--- src/rtl/timer_pkg.sv ---
// Shared constants for the timer datapath.
//   DIGIT_W            : width of one BCD digit.
//   MOD_SEC_UNITS/TENS : moduli of the seconds-units and seconds-tens digits.
//   DEFAULT_DIGIT_MODS : mm:ss chain, digit 0 (LSB nibble) = seconds units,
//                        digit 1 = seconds tens, digit 2 = minutes units,
//                        digit 3 = minutes tens.
package timer_pkg;

    localparam int DIGIT_W = 4;

    localparam logic [DIGIT_W-1:0] MOD_SEC_UNITS = 4'd10;
    localparam logic [DIGIT_W-1:0] MOD_SEC_TENS  = 4'd6;

    localparam logic [4*DIGIT_W-1:0] DEFAULT_DIGIT_MODS =
        {MOD_SEC_TENS, MOD_SEC_UNITS, MOD_SEC_TENS, MOD_SEC_UNITS};

endpackage

--- src/rtl/counter_digit.sv ---
// One decrementing BCD digit with its own modulus.
// Ports:
//   clock   : clock, all state changes on posedge
//   clearn  : synchronous clear, active-low (digit <= 0)
//   loadn   : synchronous load, active-low (digit <= clamped data)
//   data    : load value; values >= MOD load as MOD-1
//   dec     : decrement this cycle; 0 decrements to MOD-1
//   digit   : current value
//   is_zero : digit == 0
module counter_digit
    import timer_pkg::*;
#(
    parameter int MOD = 10
) (
    input  logic               clock,
    input  logic               clearn,
    input  logic               loadn,
    input  logic [DIGIT_W-1:0] data,
    input  logic               dec,
    output logic [DIGIT_W-1:0] digit,
    output logic               is_zero
);

    localparam logic [DIGIT_W-1:0] MAX = DIGIT_W'(MOD - 1);

    function automatic logic [DIGIT_W-1:0] clamp(input logic [DIGIT_W-1:0] d);
        return (int'(d) >= MOD) ? MAX : d;
    endfunction

    always_ff @(posedge clock) begin
        if (!clearn) begin
            digit <= '0;
        end else if (!loadn) begin
            digit <= clamp(data);
        end else if (dec) begin
            digit <= is_zero ? MAX : digit - DIGIT_W'(1);
        end
    end

    assign is_zero = (digit == '0);

endmodule

--- src/rtl/timer_counter_chain.sv ---
// Multi-digit BCD down-counter chain (e.g. mm:ss countdown).
// Ports:
//   clock  : clock, all state changes on posedge
//   clearn : synchronous clear, active-low, highest priority
//   loadn  : synchronous load of the whole chain, active-low
//   en     : count enable
//   data   : load value, digit i at [4i+3:4i]
//   digits : current count, same packing as data
//   zero   : all digits are 0 (combinational)
//   tc     : en & zero (combinational), cascade to a following chain
//   done   : registered one-cycle pulse after counting into all-zero
module timer_counter_chain
    import timer_pkg::*;
#(
    parameter int                            NUM_DIGITS   = 4,
    parameter logic [DIGIT_W*NUM_DIGITS-1:0] DIGIT_MODS   = DEFAULT_DIGIT_MODS,
    parameter bit                            HOLD_AT_ZERO = 1'b1
) (
    input  logic                          clock,
    input  logic                          clearn,
    input  logic                          loadn,
    input  logic                          en,
    input  logic [DIGIT_W*NUM_DIGITS-1:0] data,
    output logic [DIGIT_W*NUM_DIGITS-1:0] digits,
    output logic                          zero,
    output logic                          tc,
    output logic                          done
);

    localparam int                 W   = DIGIT_W * NUM_DIGITS;
    localparam logic [W-1:0]       ONE = W'(1);

    logic [NUM_DIGITS-1:0] is_zero;
    logic [NUM_DIGITS-1:0] dec;
    logic                  count_en;
    logic                  borrow;

    assign zero     = &is_zero;
    assign tc       = en & zero;
    // In hold mode the all-zero state swallows the enable; in wrap mode the
    // enable at all-zero borrows through every digit, loading all maxima.
    assign count_en = en & ~(HOLD_AT_ZERO & zero);

    // Borrow ripple: digit i steps only when every lower digit is 0.
    always_comb begin
        borrow = 1'b1;
        dec    = '0;
        for (int i = 0; i < NUM_DIGITS; i++) begin
            dec[i] = count_en & borrow;
            borrow = borrow & is_zero[i];
        end
    end

    for (genvar g = 0; g < NUM_DIGITS; g++) begin : gen_digit
        counter_digit #(
            .MOD (int'(DIGIT_MODS[DIGIT_W*g +: DIGIT_W]))
        ) u_digit (
            .clock   (clock),
            .clearn  (clearn),
            .loadn   (loadn),
            .data    (data[DIGIT_W*g +: DIGIT_W]),
            .dec     (dec[g]),
            .digit   (digits[DIGIT_W*g +: DIGIT_W]),
            .is_zero (is_zero[g])
        );
    end

    // A counting edge lands on all-zero from a non-zero value only when the
    // chain reads ...0001: digit 0 goes 1->0 and the borrow stays blocked.
    always_ff @(posedge clock) begin
        if (!clearn) begin
            done <= 1'b0;
        end else if (!loadn) begin
            done <= 1'b0;
        end else begin
            done <= count_en & (digits == ONE);
        end
    end

endmodule
--- config.mk ---
export PLATFORM = asap7
export DESIGN_NAME = timer_counter_chain
export DESIGN_NICKNAME = d
export VERILOG_FILES = /design/src/rtl/timer_pkg.sv /design/src/rtl/counter_digit.sv /design/src/rtl/timer_counter_chain.sv
export SDC_FILE = /design/constraint.sdc
export NUM_CORES = 1
export LEC_CHECK = 0
export BUFFER_PORTS_ARGS = -buffer_cell BUFx2_ASAP7_75t_R
export CORE_MARGIN = 1
export CORE_UTILIZATION = 54
export CORNER = TC
export CTS_CLUSTER_DIAMETER = 15
export DETAILED_ROUTE_END_ITERATION = 10
export PLACE_DENSITY_LB_ADDON = 0.08
export SETUP_SLACK_MARGIN = 5.0
export SLEW_MARGIN = 15
export SYNTH_ARGS = -nofsm -noshare
export SYNTH_HDL_FRONTEND = slang
export SYNTH_SLANG_ARGS = --single-unit
export TNS_END_PERCENT = 30
--- constraint.sdc ---
# times in ps, capacitances in fF
create_clock -name clock -period 260 [get_ports clock]
set_input_delay 52 -clock clock [delete_from_list [all_inputs] [get_ports clock]]
set_output_delay 52 -clock clock [all_outputs]
set_load 2 [all_outputs]
==> results of run 1 <==
sequential cells by signal, indices dropped and copies added, names as in the netlist:
name / flops
done: 1
gen_digit.u_digit.digit: 16
cell type report:
type | count | share of cell area [%]
Inverter | 23 | 3.85
Multi-Input combinational cell | 115 | 48.3
Clock buffer | 4 | 1.12
Sequential cell | 17 | 19.0
Timing Repair Buffer | 71 | 22.9
Tap cell | 44 | 4.91
placed cells by master, fill, tap and decap left out, types with 6 or more instances in the layout:
cell type,Yosys,layout
OA21x2,7,7
OR3x1,8,8
DFFHQNx1,17,17
AND2x2,10,9
BUFx3,2,30
INVx1,23,23
AND4x2,7,7
AND3x1,9,9
OAI21x1,6,6
NAND2x1,12,12
OA211x2,9,9
AO21x1,10,10
BUFx2,5,40
logic make-up after synthesis:
group,count (synthesis)
and+or+nand+nor,67
buffers and inverters,35
AOI/OAI and AO/OA,48
DFF,17
worst max-delay path, delay by kind of cell, from the launching register on:
kind | cells | cell delay (ps)
buf+inv | 1 | 16
flops | 1 | 60
simple gates | 3 | 106
final timing paths:
path | to | slack, ps | cells after the start
worst max register to register | gen_digit[2].u_digit.digit[0] | 10 | 6
worst min-delay path | gen_digit[0].u_digit.digit[2] | 35 | 3
worst max-delay path | tc | -19 | 4
worst min register to register | done | 83 | 2
power by group through the flow:
stage          registers (mW)  logic (mW)  clock network [mW]
2_1_floorplan          0.0924      0.0665                   0
3_3_place_gp           0.0898      0.0939                   0
3_5_place_dp           0.0900      0.0950                   0
6_report               0.0861       0.104              0.0395
4_1_cts                0.0862       0.102              0.0394
5_1_grt                0.0865       0.108              0.0416
repair_timing:
action | CTS | global route
endpoints found under the setup margin | 2 | 3
resized for setup | 6 | 3
pin swaps | 5 | 0
setup buffers | 9 | 0
per-stage QoR:
| step | hold WS (ps) | TNS, ps | power, mW |
|---|---|---|---|
| floorplan | 64.0 | 0 | 0.159 |
| global placement | 68.1 | 0 | 0.184 |
| detailed placement | 69.0 | 0 | 0.185 |
| CTS | 35.0 | -30.2 | 0.228 |
| global route | 35.6 | -47.6 | 0.236 |
| finish | 35.4 | -35.3 | 0.229 |
routing by layer:
layer | part of all wire (%) | global-route usage (%) | wire, um
M7 | 0 | 0 | 0
M6 | 0 | 0 | 0
M5 | 5.9 | 3.64 | 27
M4 | 8.6 | 2.96 | 39
M3 | 54 | 20.5 | 247
M2 | 31 | 16.3 | 139
==> results.sh, run 1 <==
export IMPL_synth_comb_area_leader="simple AND/OR/NAND/NOR gates"
export IMPL_reg2reg_from="gen_digit[1].u_digit.digit[3]"
export IMPL_grt_pass1_wl_um=764
export IMPL_clock_sinks=17
export IMPL_dieArea_um2=64.8
export IMPL_cp_slowest_cell="DFFHQNx1"
export IMPL_switching_share_pct=33.6
export IMPL_drt_iter0_drc=8
export IMPL_yosysWarnings=1
export IMPL_io_buffers=38
export IMPL_synthSimpleGateAreaFrac_pct=33.0
export IMPL_finalSetupViolCount=2
export IMPL_endpoint_kind="primary output"
export IMPL_placed_area_um2=24.7
export IMPL_fmax_mhz=3590
export IMPL_synth_seq_cells=17
export IMPL_outcome="finished, violations left"
export IMPL_synth_adder_area_share_pct=0
export IMPL_holdCritStartpoint="data[3]"
export IMPL_crit_start="gen_digit[1].u_digit.digit[3]"
export IMPL_yosysTopAreaCell="DFFHQNx1"
export IMPL_synthArstFlopShare_pct=0
export IMPL_io_pin_count=39
export IMPL_pre_cts_ws_ps=13.1
export IMPL_irDropWorstVdd_uv=2350
export IMPL_cts_tree="done"
export IMPL_ys_flop_type="DFFHQNx1"
export IMPL_combPwrFrac_pct=45.2
export IMPL_synth_most_common_cell="INVx1"
export IMPL_avgSynthCellArea_um2=0.118
export IMPL_power_internal_uw=152
export IMPL_leakage_nw=23.8
export IMPL_pwr_share_seq_pct=37.6
export IMPL_setup_ws_ps=-18.7
export IMPL_synth_top_area_share_pct=25.1
export IMPL_cap_violations=0
export IMPL_area_delta_synth_final_pct=32.3
export IMPL_gp_congestion=0.498
export IMPL_clkTransAtPathRegs_ps=30
export IMPL_synth_xor_xnor_area_share_pct=0
export IMPL_syn_instance_count=167
export IMPL_max_slew_margin_pct=72.7
export IMPL_synth_cell_area_um2=19.8
export IMPL_wl_um=454
export IMPL_clockBufferDepth=2
export IMPL_overflow=0
export IMPL_die_x_um=8.05
export IMPL_multi_input_area_um2=12.6
export IMPL_period_share_pct=107
export IMPL_die_y_um=8.05
export IMPL_final_util_pct=73.4
export IMPL_drive_above_1_share_pct=51.7
export IMPL_via_per_inst=6.65
export IMPL_tightestPinTransition_ps=87.4
export IMPL_path_cells="AND4x2 > AND4x2 > AND2x4 > BUFx6f"
export IMPL_cp_required_ps=208
export IMPL_start_util_pct=55.5
export IMPL_grt_usage_pct=9.00
export IMPL_nNetsFinal=251
export IMPL_cp_start_kind="flop"
export IMPL_n_antenna_cell=0
export IMPL_violations="setup timing"
export IMPL_fill_cells=206
export IMPL_rows=22
export IMPL_synth_seq_area_share_pct=25.1
export IMPL_hp_class="in2reg"
export IMPL_drtPass1Iterations=2
export IMPL_slew_violations=0
export IMPL_finClkSkew_ps=3.84
export IMPL_regArea_um2=4.96
export IMPL_synthTopCellsByArea="DFFHQNx1, NAND2x1, OA211x2, INVx1, AND2x2"
export IMPL_drc=0
export IMPL_syn_nets=187
export IMPL_synth_compound_area_share_pct=30.6
export IMPL_dp_cells=261
export IMPL_grt_max_degree=27
export IMPL_crit_path_max_incr_delay_ps=60
export IMPL_ctsRootBufferMaster="BUFx2"
export IMPL_rsz0062_at_grt="true"
export IMPL_power_frac_clock_pct=17.2
export IMPL_finalCriticalPeriod_ps=279
export IMPL_insertion_delay_ps=45
export IMPL_hold_viol=0
export IMPL_cts_buffers_inserted=3
export IMPL_cp_common_cell="AND4x2"
export IMPL_antenna_left=0
export IMPL_powerDensity_nw_per_um2=8780
export IMPL_hpwl_um=347
export IMPL_core_region_area_um2=35.6
export IMPL_wl_per_cell_um=1.66
export IMPL_vias=1822
export IMPL_synth_common_cells="INVx1, DFFHQNx1, NAND2x1"
export IMPL_fin_area_um2=26.1
export IMPL_p_sw_uw=77.1
export IMPL_grt_pass1_vias=1842
export IMPL_cts_htree_levels=1
export IMPL_final_cells=274
export IMPL_hold_buffers=0
export IMPL_crit_path_max_fanout=3
export IMPL_crit_type="reg2out"
export IMPL_yosys_cell_types_count=34
export IMPL_arrival_ps=227
Note: power is estimated with default switching activity, not from simulation.
==> run 2: changes to the inputs <==
clock period = 310 ps   (was 260 ps; I/O delays follow)
==> results.sh, run 2 (synthesis gave the netlist of run 1 again) <==
export IMPL_outcome="completed"
export IMPL_use_m3_pct=17.9
export IMPL_grt_busiest_layer="M3"
export IMPL_fin_area_um2=24.9
export IMPL_wl_per_cell_um=1.66
export IMPL_clock_sinks=17
export IMPL_vias=1748
export IMPL_arrival_ps=237
export IMPL_antenna_left=0
export IMPL_nNetsFinal=238
export IMPL_pwr_share_seq_pct=39.7
export IMPL_grt_pass1_vias=1667
export IMPL_cp_start_kind="flop"
export IMPL_powerDensity_nw_per_um2=7440
export IMPL_path_buf_inv=1
export IMPL_path_cells="AND4x1 > AND4x2 > AND2x4 > BUFx6f"
export IMPL_die_x_um=8.05
export IMPL_top_regs="gen_digit.u_digit.digit (16), done (1)"
export IMPL_io_pin_count=39
export IMPL_finalCriticalPeriod_ps=299
export IMPL_combPwrFrac_pct=42.1
export IMPL_largest_register_ffs=16
export IMPL_wl_m3_um=225
export IMPL_dieArea_um2=64.8
export IMPL_n_antenna_cell=0
export IMPL_clkTransAtPathRegs_ps=29
export IMPL_power_frac_clock_pct=18.2
export IMPL_final_util_pct=69.9
export IMPL_fill_cells=200
export IMPL_pre_cts_ws_ps=25.3
export IMPL_regMostFlops="gen_digit.u_digit.digit"
export IMPL_drc=0
export IMPL_max_slew_margin_pct=63.6
export IMPL_rsz0062_at_grt="true"
export IMPL_hp_class="in2reg"
export IMPL_placed_area_um2=23.4
export IMPL_tns_ps=0
export IMPL_cp_slowest_cell="DFFHQNx1"
export IMPL_drt_iter0_drc=38
export IMPL_crit_type="reg2out"
export IMPL_io_buffers=38
export IMPL_tightestPinTransition_ps=117
export IMPL_cap_violations=0
export IMPL_start_util_pct=55.5
export IMPL_grtUsagem4_pct=2.52
export IMPL_irDropWorstVdd_uv=2190
export IMPL_ctsRootBufferMaster="BUFx2"
export IMPL_leakage_nw=21.8
export IMPL_endpoint_kind="primary output"
export IMPL_switching_share_pct=34.3
export IMPL_via_per_inst=6.70
export IMPL_hold_path_depth=3
export IMPL_power_internal_uw=122
export IMPL_clockBufferDepth=2
export IMPL_slew_violations=0
export IMPL_finalSetupViolCount=0
export IMPL_area_delta_synth_final_pct=26.0
export IMPL_r2r_cells=4
export IMPL_core_region_area_um2=35.6
export IMPL_final_common_cell="BUFx2"
export IMPL_m2_length_um=138
export IMPL_cp_num_cells=4
export IMPL_cts_tree="done"
export IMPL_insertion_delay_ps=45
export IMPL_cts_htree_levels=1
export IMPL_die_y_um=8.05
export IMPL_crit_family="simple AND/OR/NAND/NOR gates"
export IMPL_rows=22
export IMPL_overflow=0
export IMPL_cts_buffers_inserted=3
export IMPL_crit_path_max_fanout=6
export IMPL_grt_max_degree=21
export IMPL_grt_usage_pct=8.34
export IMPL_finClkSkew_ps=4.05
export IMPL_wl_um=432
export IMPL_gp_congestion=0.515
export IMPL_m2_usage_pct=15.9
export IMPL_mostFrequentLayoutCells="BUFx2, INVx1, BUFx3"
export IMPL_fmax_mhz=3340
export IMPL_grt_pass1_wl_um=706
export IMPL_crit_path_max_incr_delay_ps=73
export IMPL_cp_required_ps=248
export IMPL_hold_worst_slack_ps=45.6
export IMPL_hold_viol=0
export IMPL_period_share_pct=96.6
export IMPL_setup_ws_ps=10.7
export IMPL_drtPass1Iterations=4
export IMPL_drive_above_1_share_pct=49.3
export IMPL_hpwl_um=332
export IMPL_wl_m4_um=42
export IMPL_p_sw_uw=63.5
[run 2: changes by cell type in the layout (fill, tap and decap cells not counted)]
cell	change
DFFHQNx1	-1
BUFx3	-11
BUFx6f	-2
DFFHQNx2	+1
[run 2: final cells by class]
| type | count | area, um2 | share of cell area (%) |
|---|---|---|---|
| flip-flops and latches | 17 | 4.97 | 20.0 |
| inverters | 23 | 1.01 | 4.04 |
| well taps | 44 | 1.28 | 5.16 |
| repair buffers | 58 | 4.72 | 19.0 |
| clock buffers | 4 | 0.292 | 1.17 |
| multi-input cells | 115 | 12.6 | 50.7 |
[run 2: path summary, 6_finish.rpt]
path | slack (ps) | endpoint | start
worst max-delay path | 11 | tc | gen_digit[0].u_digit.digit[1]
worst max register to register | 44 | gen_digit[3].u_digit.digit[1] | gen_digit[0].u_digit.digit[1]
worst min register to register | 69 | gen_digit[1].u_digit.digit[3] | gen_digit[1].u_digit.digit[3]
worst min-delay path | 46 | gen_digit[0].u_digit.digit[2] | data[3]
[run 2: metal layers]
layer,up-vias,share of wire (%)
M2,895,32
M1,701,-
M4,32,9.7
M6,0,0
M7,-,0
M5,0,6.0
M3,120,52
[run 2: power groups by stage]
stage / sequential [mW] / clock [mW] / combinational [mW]
after global routing: 0.0738 / 0.0362 / 0.0813
final: 0.0735 / 0.0337 / 0.0781
after floorplan: 0.0775 / 0 / 0.0557
after detailed placement: 0.0776 / 0 / 0.0700
after global placement: 0.0774 / 0 / 0.0693
after CTS: 0.0739 / 0.0344 / 0.0755
[run 2: what timing repair did]
| action | CTS | global route |
|---|---|---|
| setup endpoints to repair | 2 | 2 |
| setup buffers | 8 | 3 |
| hold buffers | 0 | 0 |
| pin swaps | 2 | 1 |
| gates resized for setup | 2 | 5 |
[run 2: metrics by stage]
stage	total power, mW	instances
after global placement	0.147	246
after floorplan	0.133	167
after detailed placement	0.148	246
after CTS	0.184	258
final	0.185	261
after global routing	0.191	261
[run 2: tightest hold or removal path, cell delays in order]
cell	delay, ps
BUFx2	18
OAI22x1	9
AO32x1	19
==> run 3: changes to the inputs <==
RECOVER_POWER = 25   (was default)
clock period = 290 ps   (was 310 ps; I/O delays follow)
==> results.sh, run 3 (synthesis gave the netlist of run 1 again) <==
export IMPL_outcome="finished, violations left"
export IMPL_violations="setup timing"
export IMPL_final_common_cell="BUFx2"
export IMPL_via_per_inst=6.72
export IMPL_drc=0
export IMPL_power_uw=213
export IMPL_core_region_area_um2=35.6
export IMPL_insertion_delay_ps=45
export IMPL_cp_start_kind="flop"
export IMPL_cap_violations=0
export IMPL_clkTransAtPathRegs_ps=33
export IMPL_vias=1794
export IMPL_power_frac_clock_pct=22.8
export IMPL_regMostFlops="gen_digit.u_digit.digit"
export IMPL_area_delta_synth_final_pct=28.6
export IMPL_pwr_share_seq_pct=36.3
export IMPL_nNetsFinal=244
export IMPL_endpoint_kind="primary output"
export IMPL_overflow=0
export IMPL_arrival_ps=234
export IMPL_pre_cts_ws_ps=15.4
export IMPL_hold_viol=0
export IMPL_hold_buffers=0
export IMPL_finClkSkew_ps=3.47
export IMPL_power_internal_uw=143
export IMPL_top_regs="gen_digit.u_digit.digit (16), done (1)"
export IMPL_tns_ps=-2.21
export IMPL_p_sw_uw=69.9
export IMPL_placed_area_um2=23.9
export IMPL_gp_congestion=0.510
export IMPL_hold_worst_slack_ps=39.4
export IMPL_cts_tree="done"
export IMPL_wl_per_cell_um=1.61
export IMPL_antenna_left=0
export IMPL_ctsRootBufferMaster="BUFx2"
export IMPL_n_antenna_cell=0
export IMPL_drt_iter0_drc=14
export IMPL_hp_class="in2reg"
export IMPL_setup_ws_ps=-2.21
export IMPL_wl_um=429
export IMPL_grt_pass1_wl_um=716
export IMPL_rsz0062_at_grt="true"
export IMPL_tightestPinTransition_ps=119
export IMPL_io_pin_count=39
export IMPL_r2r_cells=5
export IMPL_largest_register_ffs=16
export IMPL_fmax_mhz=3420
export IMPL_grt_usage_pct=8.33
export IMPL_leakage_nw=22.5
export IMPL_crit_path_max_fanout=5
export IMPL_switching_share_pct=32.8
export IMPL_slew_violations=0
export IMPL_dieArea_um2=64.8
export IMPL_die_y_um=8.05
export IMPL_clock_sinks=17
export IMPL_cts_buffers_inserted=3
export IMPL_hold_path_depth=3
export IMPL_clockBufferDepth=2
export IMPL_drtPass1Iterations=2
export IMPL_cp_required_ps=232
export IMPL_fin_area_um2=25.4
export IMPL_finalCriticalPeriod_ps=292
export IMPL_finalSetupViolCount=1
export IMPL_crit_type="reg2out"
export IMPL_start_util_pct=55.5
export IMPL_hpwl_um=337
export IMPL_grt_pass1_vias=1763
export IMPL_cts_htree_levels=1
export IMPL_max_slew_margin_pct=62.9
export IMPL_powerDensity_nw_per_um2=8400
export IMPL_grt_max_degree=21
export IMPL_period_share_pct=101
export IMPL_irDropWorstVdd_uv=2470
export IMPL_drive_above_1_share_pct=50.7
export IMPL_die_x_um=8.05
export IMPL_rows=22
export IMPL_combPwrFrac_pct=40.9
export IMPL_mostFrequentLayoutCells="BUFx2, BUFx3, INVx1"
export IMPL_io_buffers=38
[run 3: cell types whose count changed in the layout (fill, tap and decap cells not counted), sizes merged]
cell / delta
BUF: +6
[run 3: power groups by stage]
stage | Combinational, mW | Clock, mW | Sequential, mW
after global placement | 0.0785 | 0 | 0.0816
after CTS | 0.0873 | 0.0492 | 0.0775
after detailed placement | 0.0794 | 0 | 0.0817
after global routing | 0.0908 | 0.0514 | 0.0777
after floorplan | 0.0596 | 0 | 0.0829
final | 0.0873 | 0.0487 | 0.0774
[run 3: worst paths after layout]
| check | startpoint | to | slack (ps) |
|---|---|---|---|
| worst max-delay path | gen_digit[1].u_digit.digit[3] | tc | -2 |
| worst min-delay path | data[3] | gen_digit[0].u_digit.digit[2] | 39 |
| worst max register to register | gen_digit[0].u_digit.digit[0] | gen_digit[3].u_digit.digit[0] | 26 |
| worst min register to register | gen_digit[0].u_digit.digit[1] | done | 71 |
[run 3: layer usage]
layer	routed length, um	share of wire [%]	global-route usage, %	up-vias
M1	-	-	-	713
M2	143	33	16.7	936
M7	0	0	0	-
M5	28	6.5	4.23	0
M3	219	51	17.3	114
M6	0	0	0	0
M4	37	8.6	2.33	31
[run 3: area by class of cell]
class	instances	area, um2
Fill cell	203	10.2
Inverter	23	1.01
Sequential cell	17	4.97
Clock buffer	4	0.423
Timing Repair Buffer	64	5.18
Multi-Input combinational cell	115	12.6
Tap cell	44	1.28
[run 3: repair_timing]
action | CTS | global route
setup buffers | 11 | 0
resized for setup | 5 | 0
pin swaps | 5 | 0
endpoints found under the setup margin | 2 | 2
[run 3: critical path, stage by stage (launching register included)]
cell and delay, ps:
DFFHQNx1 60, AND4x2 44, AND4x2 44, AND2x2 22, BUFx3 18
[run 3: metrics by stage]
stage	utilization [%]	cells
2_1_floorplan	-	167
3_3_place_gp	67.2	252
3_5_place_dp	67.2	252
4_1_cts	71.4	267
5_1_grt	71.4	267
6_report	71.4	267
